$ cat src/rtl/led_pwm_pio.sv
// Avalon-MM LED peripheral: on/off data, set/clear, per-channel PWM duty and an optional blink engine.
// Blink engine, BLINK_MASK and BLINK_PERIOD exist only when LED_PWM_BLINK_EN is defined.
module led_pwm_pio #(
  parameter int NUM_LEDS = 8,
  parameter int PWM_BITS = 8,
  parameter int PRESCALE = 50
) (
  input  logic                clk_clk,
  input  logic                reset_reset,
  input  logic [5:0]          avs_address,
  input  logic                avs_write,
  input  logic [31:0]         avs_writedata,
  input  logic                avs_read,
  output logic [31:0]         avs_readdata,
  output logic [NUM_LEDS-1:0] leds_export
);

  localparam int PS_W = (PRESCALE > 1) ? $clog2(PRESCALE) : 1;
  localparam logic [PS_W-1:0] PS_LAST = PS_W'(PRESCALE - 1);

  logic [PS_W-1:0]     presc;
  logic                tick;
  logic [PWM_BITS-1:0] pwm_cnt;
  logic [NUM_LEDS-1:0] data;
  logic [PWM_BITS-1:0] duty [NUM_LEDS];
  logic [NUM_LEDS-1:0] blink_mask;
  logic                blink_phase;
  logic [31:0]         rd_mux;
  logic [NUM_LEDS-1:0] led_next;
  logic                unused;

  // Upper write-data bits are intentionally dropped; register widths are narrower than the bus.
  assign unused = ^avs_writedata;
  assign tick   = (presc == PS_LAST);

`ifdef LED_PWM_BLINK_EN
  logic [15:0] blink_period;
  logic [15:0] blink_cnt;
  logic        frame_end;

  assign frame_end = tick && (&pwm_cnt);

  always_ff @(posedge clk_clk) begin
    if (reset_reset) begin
      blink_mask   <= '0;
      blink_period <= '0;
      blink_cnt    <= '0;
      blink_phase  <= 1'b0;
    end else begin
      if (avs_write && avs_address == 6'd3)
        blink_mask <= avs_writedata[NUM_LEDS-1:0];
      // A period write restarts the blink cycle so software sees a clean first half-period.
      if (avs_write && avs_address == 6'd4) begin
        blink_period <= avs_writedata[15:0];
        blink_cnt    <= '0;
        blink_phase  <= 1'b0;
      end else if (blink_period == 16'd0) begin
        blink_cnt    <= '0;
        blink_phase  <= 1'b0;
      end else if (frame_end) begin
        if (blink_cnt == blink_period - 16'd1) begin
          blink_cnt   <= '0;
          blink_phase <= ~blink_phase;
        end else begin
          blink_cnt <= blink_cnt + 16'd1;
        end
      end
    end
  end
`else
  assign blink_mask  = '0;
  assign blink_phase = 1'b0;
`endif

  always_comb begin
    rd_mux = '0;
    case (avs_address)
      6'd0: rd_mux = 32'(data);
`ifdef LED_PWM_BLINK_EN
      6'd3: rd_mux = 32'(blink_mask);
      6'd4: rd_mux = 32'(blink_period);
`endif
      default: begin
        for (int i = 0; i < NUM_LEDS; i++)
          if (avs_address == 6'(32 + i)) rd_mux = 32'(duty[i]);
      end
    endcase
  end

  // All-ones duty means fully on, so the compare alone would lose one count per frame.
  always_comb begin
    led_next = '0;
    for (int i = 0; i < NUM_LEDS; i++)
      led_next[i] = data[i] && ((&duty[i]) || (pwm_cnt < duty[i]))
                    && !(blink_mask[i] && blink_phase);
  end

  always_ff @(posedge clk_clk) begin
    if (reset_reset) begin
      presc        <= '0;
      pwm_cnt      <= '0;
      data         <= '0;
      avs_readdata <= '0;
      leds_export  <= '0;
      for (int i = 0; i < NUM_LEDS; i++) duty[i] <= '1;
    end else begin
      presc <= tick ? '0 : presc + 1'b1;
      if (tick) pwm_cnt <= pwm_cnt + 1'b1;
      if (avs_read) avs_readdata <= rd_mux;
      if (avs_write) begin
        case (avs_address)
          6'd0:    data <= avs_writedata[NUM_LEDS-1:0];
          6'd1:    data <= data | avs_writedata[NUM_LEDS-1:0];
          6'd2:    data <= data & ~avs_writedata[NUM_LEDS-1:0];
          default: ;
        endcase
        for (int i = 0; i < NUM_LEDS; i++)
          if (avs_address == 6'(32 + i)) duty[i] <= avs_writedata[PWM_BITS-1:0];
      end
      leds_export <= led_next;
    end
  end

endmodule

$ cat config.mk
export PLATFORM = asap7
export DESIGN_NAME = led_pwm_pio
export DESIGN_NICKNAME = d
export VERILOG_FILES = /design/src/rtl/led_pwm_pio.sv
export SDC_FILE = /design/constraint.sdc
export NUM_CORES = 1
export LEC_CHECK = 0
export ABC_AREA = 1
export ABC_CLOCK_PERIOD_IN_PS = 500
export BUFFER_PORTS_ARGS = -buffer_cell BUFx2_ASAP7_75t_R
export CAP_MARGIN = 5
export CORE_MARGIN = 1.2
export CORE_UTILIZATION = 44
export CORNER = BC
export DETAILED_ROUTE_END_ITERATION = 6
export GPL_ROUTABILITY_DRIVEN = 0
export PLACE_DENSITY = 0.67
export SETUP_SLACK_MARGIN = 20.0
export SLEW_MARGIN = 20
export SYNTH_ARGS = -nofsm -noshare
export SYNTH_HDL_FRONTEND = slang
export SYNTH_SLANG_ARGS = --single-unit
export TNS_END_PERCENT = 5
$ cat constraint.sdc
# times in ps, capacitances in fF
create_clock -name clk_clk -period 500 [get_ports clk_clk]
set_input_delay 50 -clock clk_clk [delete_from_list [all_inputs] [get_ports clk_clk]]
set_output_delay 50 -clock clk_clk [all_outputs]
set_load 5 [all_outputs]
Word level (Yosys, flattened, before mapping)
Memory sizes are Yosys's and may differ from the RTL's. Cells that the tools add are included.

Flip-flop bits (word level): 62. Bits in latches: 0. Memory bits (writable): 64. ROM bits: 0. Input bits: 42. Output and inout port bits: 40. Memories kept: 1.

Add/sub/neg operators: 2. Multiply operators: 0. Div/mod/pow operators: 0. $lt $le $gt $ge: 8. Eq/ne operators: 11. Shift operators: 0. Muxes and demuxes: 52. Bitwise logic cells: 11. Reduce and logical (&&, ||, !) cells: 28.

Memories: duty (words 8, width 8, read ports 8, clocked after memory_dff 0, wr ports 8, RTL line 25) `logic [PWM_BITS-1:0] duty [NUM_LEDS];`.

Operator list (count): $mux W32 (8); $mux W8 (9); $lt A8 B8 Y1 (8); $reduce_and A8 Y1 (8); $eq A6 B6 Y1 const B (9); $mux W1 (34); $pmux W8 S3 (1); $add A8 B1 Y8 const B (1); $and A8 B8 Y8 (1); $logic_and A1 B1 Y1 (8); $logic_or A1 B1 Y1 (8); $not A8 Y8 (1); $or A1 B1 Y1 (8); $or A8 B8 Y8 (1); $add A6 B1 Y6 const B (1); $eq A6 B1 Y1 const B (1); $eq A6 B2 Y1 const B (1); $logic_not A6 Y1 (1); $reduce_bool A3 Y1 (1); $reduce_and A2 Y1 (1); $reduce_or A2 Y1 (1).

Depth between registers and ports, before layout
Gate-level depths: netlist of run 1.

Word-level depth: 10. Depth in mapped cells: 10. Gate-level depth less buffers: 9.

Worst setup path after synthesis of run 1
OpenSTA, ideal clock, no wires.

Path type: reg2reg. Start point: register pwm_cnt[2]. End point: register pwm_cnt[6]. Data arrival time: 173.2 ps. Required time: 485.5 ps. Slack: 312.3 ps. Stages on the path, launching flop included: 8. Buffers on the path: 0. Path through: DFFHQNx1 -> INVx1 -> NAND3x1 -> NOR2x1 -> AND2x2 -> XOR2x2 -> NAND2x1 -> AOI21x1.

Word-level cells in the longest chain between the ends: 1.

Ends and longest elaborated chain: from (decl) (RTL line 23) `logic [PWM_BITS-1:0] pwm_cnt;`; from (signal assigned) (RTL line 108) `if (tick) pwm_cnt <= pwm_cnt + 1'b1;`; $add A8 B1 Y8 (RTL line 108).

No other way between the ends. A chain may end at the register's enable or synchronous reset.

Final worst setup path of run 1
Same ends and word-level chain as after synthesis.

==> results of run 1 <==
final cells by class:
type,instances,area share
Sequential cell,102,0.313
Clock buffer,11,0.0133
Tie cell,24,0.0110
Tap cell,104,0.0319
Clock inverter,4,0.00383
Multi-Input combinational cell,484,0.552
Inverter,104,0.0486
Timing Repair Buffer,34,0.0262
how the worst max path moves through the flow:
| stage | endpoint | cells past startpoint |
|---|---|---|
| floorplan | pwm_cnt[6] | 7 |
| global placement | data[2] | 6 |
| detailed placement | data[1] | 6 |
| CTS | pwm_cnt[6] | 7 |
| global route | pwm_cnt[6] | 7 |
| finish | pwm_cnt[6] | 7 |
registers in the layout, indices dropped and copies added (netlist names):
signal	cells
pwm_cnt	8
duty	64
presc	6
avs_readdata	8
data	8
leds_export	8
Yosys cell counts, drive strengths merged:
| cell | count |
|---|---|
| AND3 | 30 |
| AOI21 | 79 |
| AO22 | 10 |
| TIELO | 1 |
| AOI22 | 24 |
| INV | 104 |
| NAND3 | 3 |
| OR4 | 9 |
| AND2 | 16 |
| AO21 | 40 |
| AND4 | 5 |
| XOR2 | 4 |
| OA22 | 3 |
| XNOR2 | 1 |
| NOR3 | 9 |
| NOR2 | 99 |
| DFFHQN | 102 |
| OA21 | 9 |
| OAI21 | 36 |
| BUF | 65 |
| NAND2 | 61 |
| OR5 | 6 |
| OAI22 | 32 |
| OR2 | 8 |
routing by layer:
layer | routed length [um] | global-route usage | part of all wire | vias up
M6 | 0 | 0 | 0 | 0
M3 | 1060 | 0.185 | 0.49 | 415
M5 | 35 | 0.0173 | 0.016 | 0
M1 | - | - | - | 2472
M2 | 878 | 0.227 | 0.40 | 3563
M7 | 0 | 0 | 0 | -
M4 | 202 | 0.0197 | 0.093 | 46
critical path, stage by stage, from the launching register on:
cell	delay, ps
DFFHQNx1	85
INVx1	61
NAND3x1	33
NOR2x1	18
AND2x2	24
XOR2x2	25
NAND2x1	8
AOI21x1	9
kinds of logic (layout without fill, tap and decap cells):
family,Yosys count,in the layout,share of synthesized area
and+or+nand+nor,246,246,0.261
AOI/OAI and AO/OA,233,233,0.302
buffers and inverters,169,153,0.105
DFF,102,102,0.323
xor gates and xnor gates,5,5,0.00872
other,1,24,0.000475
per-stage QoR:
| step | util | instances | setup WS [ps] | hold WS [ps] |
|---|---|---|---|---|
| after floorplan | - | 779 | 312 | 35.2 |
| final | 0.472 | 867 | 224 | 23.5 |
| after global routing | 0.472 | 867 | 218 | 22.6 |
| after detailed placement | 0.463 | 852 | 204 | 37.6 |
| after global placement | 0.463 | 852 | 203 | 36.2 |
| after CTS | 0.472 | 867 | 228 | 21.8 |
cells in the final DEF (no fill, tap or decap), types with 3 or more instances in the layout:
cell type  instances
OAI22x1           32
OR5x1              6
AOI21x1           79
AND3x1            30
AND4x1             5
AOI22x1           24
OA22x2             3
AO21x1            40
OR4x1              9
BUFx4              9
DFFHQNx1         102
BUFx2             33
AO22x1            10
AND2x4             4
OA21x2             9
NOR3x1             9
NAND2x2            7
NOR2x2             8
TIELOx1           24
OR2x2              7
NAND3x1            3
OAI21x1           36
INVx1            102
INVx3              3
NAND2x1           54
AND2x2            12
XOR2x2             4
NOR2x1            91
power breakdown:
group	leakage [nW]	total [mW]	internal [mW]	switching, mW
logic	42.3	0.0718	0.0215	0.0502
registers	14.4	0.318	0.311	0.00692
clock network	1.28	0.175	0.0673	0.107
==> impl_metrics.json, run 1 <==
{
  "status": "finished, final reports clean",
  "finalCritPeriodShare": 0.553,
  "setup_viol": 0,
  "final.setup_skew_ps": 3.67,
  "die_area_sq_um": 284,
  "critPathMaxFanout": 13,
  "hold_viol_final": 0,
  "grt_pass1_vias": 5790,
  "holdPathEnd": "duty[0][24]",
  "yosysSeqAreaShare": 0.323,
  "start_util": 0.456,
  "drive_gt1_frac": 0.140,
  "yosysWarnings": 1,
  "n_antenna_cell": 0,
  "clock_latency_ps": 51,
  "nNetsFinal": 801,
  "clk_pin_slew_ps": 23,
  "crit_start": "pwm_cnt[2]",
  "overflow": 0,
  "grt_pass1_wl_mm": 3.26,
  "syn_inst": 756,
  "yosysUniqueCellTypes": 32,
  "ff2ff_setup_slack_ps": 224,
  "syn-cell-area_sq_um": 92.0,
  "routed-via-count": 6496,
  "firstDrtPassIters": 4,
  "fillers": 1074,
  "drt_iter0_drc": 196,
  "drt_wl_total_mm": 2.18,
  "tritoncts": "done",
  "multiInputGateArea_sq_um": 52.5,
  "ys_top_cells_by_area": "DFFHQNx1 (32%), AOI21x1 (10%), NOR2x1 (8.7%)",
  "netlist.top_cell.by_area": "DFFHQNx1",
  "cts_max_level": 3,
  "r2r_start": "pwm_cnt[2]",
  "io_pins": 82,
  "synth.avg_cell_area_sq_um": 0.122,
  "chipWidth_um": 16.9,
  "port_buffers": 33,
  "postCtsHoldBufs": 0,
  "clkSinkCount": 102,
  "seq_area_sq_um": 29.7,
  "post_cts_resized": 0,
  "reg2reg_depth": 7,
  "vdd_ir_drop_max_uv": 1890,
  "postPlaceCellArea_sq_um": 93.5,
  "holdPathStages": 3,
  "worstHoldStart": "avs_writedata[0]",
  "cts-root-buf": "BUFx4",
  "drc": 0,
  "fin_crit_ps": 276,
  "fp-row-count": 52,
  "tns_ps": 0,
  "cts_setup_buffers": 0,
  "dp.final_hpwl_mm": 1.63,
  "tightestPinTransition_ps": 158,
  "maxSlewHeadroom": 0.506,
  "synth_top_area_share": 0.323,
  "syn2layout_area_growth_pct": 3.36,
  "critPathLaunchType": "register",
  "grt_max_degree": 41,
  "end_kind": "register",
  "rsz0062_at_grt": "no",
  "ant_nets": 0,
  "total_power_mw": 0.564,
  "cts_made_buffers": 9,
  "vias_per_cell": 7.49,
  "post-route-cell-area_sq_um": 95.1,
  "worst-setup-path-type": "reg2reg",
  "synth_seq_cells": 102,
  "drv_cap": 0,
  "leakagePower_nw": 58.0,
  "avgRoutedWirePerCell_um": 2.51,
  "die_h_um": 16.9,
  "clockBufferDepth": 2,
  "fmax_mhz": 3620,
  "fp.coreArea_sq_um": 202,
  "r2r_end": "pwm_cnt[6]",
  "critPathRequiredTime_ps": 538,
  "hp-class": "in2reg",
  "cp.arrival_ps": 315,
  "slew_violations": 0,
  "grt_usage": 0.0929,
  "power_density_nw_per_um2": 5940
}
(Power assumes the default switching activity.)
==> run 2: changes to the inputs <==
- ABC_AREA: 1 -> 0
- ABC_CLOCK_PERIOD_IN_PS: 500 -> 240
- PLACE_DENSITY: 0.67 -> 0.69
- clock period: 500 -> 240 ps (I/O delays scaled with it)
==> impl_metrics.json, run 2 <==
{
  "status": "finished, final reports clean",
  "cts_made_buffers": 9,
  "die_h_um": 16.2,
  "crit_cells": 5,
  "crit_buf_inv": 0,
  "synth-async-reset-ratio": 0,
  "yosysSeqAreaShare": 0.353,
  "total_power_mw": 1.12,
  "yosysWarnings": 1,
  "fmax_mhz": 5160,
  "synth.avg_cell_area_sq_um": 0.125,
  "slew_violations": 0,
  "vdd_ir_drop_max_uv": 4470,
  "cts_max_level": 3,
  "power_density_nw_per_um2": 12500,
  "cp_slowest_cell": "OR5x1",
  "synth_comb_area_leader": "compound AO/OA/AOI/OAI gates",
  "syn2layout_area_growth_pct": 6.04,
  "netlist.top_cell.by_area": "DFFHQNx1",
  "start_util": 0.453,
  "leakagePower_nw": 59.4,
  "finalCritPeriodShare": 0.807,
  "syn_inst": 674,
  "layout_common_cells": "DFFHQNx1 (102), INVx1 (94), OR3x1 (59)",
  "cts-root-buf": "BUFx4",
  "fin_hold_ws_ps": 5.82,
  "syn-cell-area_sq_um": 84.3,
  "drive_gt1_frac": 0.305,
  "fin_crit_ps": 194,
  "synth.most_common_cell": "DFFHQNx1",
  "worst-setup-path-type": "reg2reg",
  "maxSlewHeadroom": 0.720,
  "crit_start": "presc[5]",
  "rsz0062_at_grt": "no",
  "largest_reg_flops": 64,
  "post_cts_resized": 0,
  "tritoncts": "done",
  "cp.arrival_ps": 237,
  "synth_fa_ha_area_frac": 0.00156,
  "routed-via-count": 6697,
  "end_kind": "register",
  "setup_viol": 0,
  "place_inst": 780,
  "grt_usage": 0.0974,
  "crit_top_cell": "OR5x1",
  "chipWidth_um": 16.2,
  "ant_nets": 0,
  "tns_ps": 0,
  "ff2ff_setup_slack_ps": 46,
  "critPathMaxFanout": 4,
  "synth_compound_area_frac": 0.310,
  "synth_simple_gate_area_frac": 0.214,
  "fp-row-count": 50,
  "drt_iter0_drc": 175,
  "hold_viol_final": 0,
  "vias_per_cell": 8.32,
  "cp_slowest_stage_delay_ps": 47,
  "critPathLaunchType": "register",
  "drv_cap": 0,
  "r2r_start": "presc[5]",
  "dp.final_hpwl_mm": 1.54,
  "postPlaceCellArea_sq_um": 87.2,
  "io_pins": 82,
  "grt_max_degree": 31,
  "clockBufferDepth": 2,
  "max_flop_register": "duty",
  "nNetsFinal": 742,
  "worstPathCellList": "OR2x2, OR5x1, OR5x1, OAI21x1, AND3x2",
  "critPathTopFamily": "simple AND/OR/NAND/NOR gates",
  "synth_xor_area_frac": 0.0116,
  "stdcell_count": 805,
  "avgRoutedWirePerCell_um": 2.68,
  "cts_setup_buffers": 0,
  "die_area_sq_um": 264,
  "synth_seq_cells": 102,
  "n_antenna_cell": 0,
  "postCtsHoldBufs": 5,
  "r2r_end": "pwm_cnt[7]",
  "clock_latency_ps": 52,
  "ys_top_cells_by_area": "DFFHQNx1 (35%), OA21x2 (6.5%), OR3x1 (6.1%)",
  "fp.coreArea_sq_um": 186,
  "tightestPinTransition_ps": 89.7,
  "drt_wl_total_mm": 2.15,
  "synth_top_area_share": 0.353,
  "overflow": 0,
  "clk_pin_slew_ps": 21,
  "drc": 0,
  "hp-class": "in2reg",
  "critPathCapture": "pwm_cnt[7]",
  "layout.cells.most_common": "DFFHQNx1",
  "reg2reg_depth": 5,
  "synthTopCellsByCount": "DFFHQNx1 (102), INVx1 (94), BUFx2 (66)",
  "firstDrtPassIters": 6,
  "final.setup_skew_ps": 3.82,
  "clkSinkCount": 102,
  "grt_pass1_vias": 5823,
  "post-route-cell-area_sq_um": 89.4,
  "synthFlopType": "DFFHQNx1",
  "port_buffers": 33,
  "critPathRequiredTime_ps": 283,
  "grt_pass1_wl_mm": 3.20,
  "yosysUniqueCellTypes": 37
}
run 2: cell types whose count changed after synthesis, sizes merged, moves of 31 or more:
cell | previous run | this run
AO21 | 40 | 3
AOI21 | 79 | 13
NAND2 | 61 | 27
NOR2 | 99 | 17
OA21 | 9 | 54
OAI22 | 32 | 1
OR3 | 0 | 59
run 2: stage by stage:
stage | setup WS, ps | utilization
5_1_grt | 42.9 | 0.481
4_1_cts | 48.2 | 0.479
2_1_floorplan | 39.4 | -
3_5_place_dp | 34.3 | 0.469
6_report | 46.3 | 0.481
3_3_place_gp | 36.4 | 0.469
run 2: cells by family (layout without fill, tap and decap cells):
group,after synthesis,in the layout
fa+ha+maj,1,1
xor+xnor,6,6
simple gates,198,198
buf+inv,163,171
compound gates,203,203
other cells,1,24
flops,102,102
run 2: worst reg2reg max path, stage by stage (launching register included):
cell      delay [ps]
DFFHQNx1          46
OR2x2             20
OR5x1             40
OR5x1             48
OAI21x1           12
AND3x2            21
run 2: layer usage:
metal / routed length, um / global-route usage / part of all wire / vias to the layer above
M1: - / - / - / 2409
M4: 283 / 0.0319 / 0.13 / 70
M5: 52 / 0.0161 / 0.024 / 0
M6: 0 / 0 / 0 / 0
M7: 0 / 0 / 0 / -
M2: 767 / 0.223 / 0.36 / 3652
M3: 1050 / 0.200 / 0.49 / 566
run 2: cell type report:
cell class,count,area (sq um)
Clock buffer,13,1.30
Clock inverter,3,0.219
Timing Repair Buffer,61,4.78
Multi-Input combinational cell,408,45.3
Tap cell,100,2.92
Fill cell,927,96.5
Sequential cell,102,29.7
Tie cell,24,1.05
Inverter,94,4.11
run 2: how the worst min path moves through the flow:
stage	slack (ps)	cells past startpoint	from	endpoint
finish	6	3	avs_writedata[7]	duty[1][7]
global route	5	3	avs_writedata[7]	duty[1][7]
CTS	0.5	2	avs_writedata[3]	duty[0][3]
detailed placement	40	1	duty[1][16]	duty[1][16]
global placement	40	1	duty[1][16]	duty[1][16]
floorplan	28	1	avs_writedata[7]	data[7]
run 2: power breakdown:
group          internal (mW)  switching [mW]  leakage (nW)
Clock                  0.127           0.220          1.09
Combinational         0.0393          0.0846          44.2
Sequential             0.643         0.00721          14.2
==> run 3: changes to the inputs <==
- ABC_CLOCK_PERIOD_IN_PS: 240 -> 185
- PLACE_DENSITY: 0.69 -> 0.67
- clock period: 240 -> 185 ps (I/O delays scaled with it)
==> impl_metrics.json, run 3 (synthesis results as in run 2) <==
{
  "start_util": 0.453,
  "largest_reg_flops": 64,
  "fin_hold_ws_ps": 6.31,
  "io_pins": 82,
  "tightestPinTransition_ps": 73.1,
  "layout_common_cells": "DFFHQNx1 (101), INVx1 (94), OR3x1 (59)",
  "postPlaceCellArea_sq_um": 91.2,
  "ant_nets": 0,
  "drive_gt1_frac": 0.345,
  "syn2layout_area_growth_pct": 11.8,
  "layout.cells.most_common": "DFFHQNx1",
  "fp-row-count": 50,
  "status": "finished, final reports clean",
  "vias_per_cell": 7.90,
  "clock_latency_ps": 51,
  "tritoncts": "done",
  "slew_violations": 0,
  "rsz0062_at_grt": "yes",
  "crit_start": "presc[0]",
  "n_antenna_cell": 0,
  "nNetsFinal": 785,
  "fin_crit_ps": 179,
  "clockBufferDepth": 2,
  "leakagePower_nw": 65.8,
  "post-route-cell-area_sq_um": 94.2,
  "drt_wl_total_mm": 2.16,
  "drt_iter0_drc": 236,
  "cp.arrival_ps": 223,
  "r2r_start": "presc[0]",
  "hp-class": "in2reg",
  "cts-root-buf": "BUFx4",
  "firstDrtPassIters": 4,
  "avgRoutedWirePerCell_um": 2.55,
  "port_buffers": 33,
  "drc": 0,
  "grt_pass1_wl_mm": 3.24,
  "reg2reg_depth": 5,
  "dp.final_hpwl_mm": 1.59,
  "ff2ff_setup_slack_ps": 6,
  "cts_made_buffers": 9,
  "clk_pin_slew_ps": 23,
  "setup_viol": 0,
  "critPathCapture": "pwm_cnt[7]",
  "max_flop_register": "duty",
  "end_kind": "register",
  "fmax_mhz": 5580,
  "finalWorstSetupSlack_ps": 5.74,
  "fillers": 985,
  "worst-setup-path-type": "reg2reg",
  "cts_setup_buffers": 0,
  "critPathMaxFanout": 4,
  "chipWidth_um": 16.2,
  "critPathLaunchType": "register",
  "critPathRequiredTime_ps": 229,
  "hold_viol_final": 0,
  "final.setup_skew_ps": 3.49,
  "place_ws_ps": -5.97,
  "overflow": 0,
  "power_density_nw_per_um2": 17300,
  "maxSlewHeadroom": 0.772,
  "total_power_mw": 1.63,
  "grt_usage": 0.0987,
  "fp.coreArea_sq_um": 186,
  "routed-via-count": 6692,
  "clkSinkCount": 102,
  "grt_pass1_vias": 5895,
  "vdd_ir_drop_max_uv": 5440,
  "finalCritPeriodShare": 0.969,
  "r2r_end": "pwm_cnt[7]",
  "drv_cap": 0,
  "grt_max_degree": 46,
  "die_area_sq_um": 264,
  "cts_max_level": 3,
  "utilization": 0.507,
  "die_h_um": 16.2
}
run 3: cell type report:
type,count,area (sq um),share of cell area
Multi-Input combinational cell,408,45.3,0.480
Inverter,94,4.11,0.0436
Clock buffer,15,2.33,0.0248
Sequential cell,102,29.8,0.316
Tap cell,100,2.92,0.0309
Tie cell,24,1.05,0.0111
Timing Repair Buffer,104,8.82,0.0936
run 3: worst min path at each step:
stage	endpoint	start	slack, ps	cells after the start
6_report	duty[0][30]	avs_writedata[6]	6	3
5_1_grt	duty[0][29]	avs_writedata[5]	6	3
4_1_cts	duty[0][30]	avs_writedata[6]	6	3
3_5_place_dp	duty[1][16]	duty[1][16]	40	1
3_3_place_gp	duty[1][16]	duty[1][16]	40	1
2_1_floorplan	data[7]	avs_writedata[7]	23	1
run 3: metrics by stage:
| stage | TNS [ps] | instances |
|---|---|---|
| 2_1_floorplan | -11.5 | 697 |
| 3_3_place_gp | -33.7 | 822 |
| 3_5_place_dp | -34.7 | 822 |
| 4_1_cts | 0 | 847 |
| 5_1_grt | 0 | 847 |
| 6_report | 0 | 847 |
run 3: repair_timing:
action / in CTS / in global routing
gates cloned: 0 / 0
hold buffers: 10 / 0
resized for setup: 0 / 0
hold endpoints to repair: 49 / 0
endpoints found under the setup margin: 8 / 14
run 3: layer usage:
layer | track usage | vias up | wire (um) | share of wire
M1 | - | 2496 | - | -
M2 | 0.223 | 3620 | 789 | 0.37
M3 | 0.202 | 509 | 1060 | 0.49
M4 | 0.0354 | 67 | 258 | 0.12
M5 | 0.0176 | 0 | 53 | 0.025
M6 | 0 | 0 | 0 | 0
M7 | 0 | - | 0 | 0
run 3: power breakdown:
| part | switching (mW) | leakage, nW | internal (mW) | total [mW] |
|---|---|---|---|---|
| Sequential | 0.00725 | 14.2 | 0.835 | 0.842 |
| Clock | 0.285 | 2.04 | 0.329 | 0.614 |
| Combinational | 0.113 | 49.6 | 0.0573 | 0.171 |
| Total | 0.405 | 65.8 | 1.22 | 1.63 |
run 3: worst max-delay path, stage by stage, from the launching register on:
cell and delay [ps]:
DFFHQNx2 44, OR2x2 18, OR5x1 35, OR5x1 41, OAI21x1 13, AND3x2 21
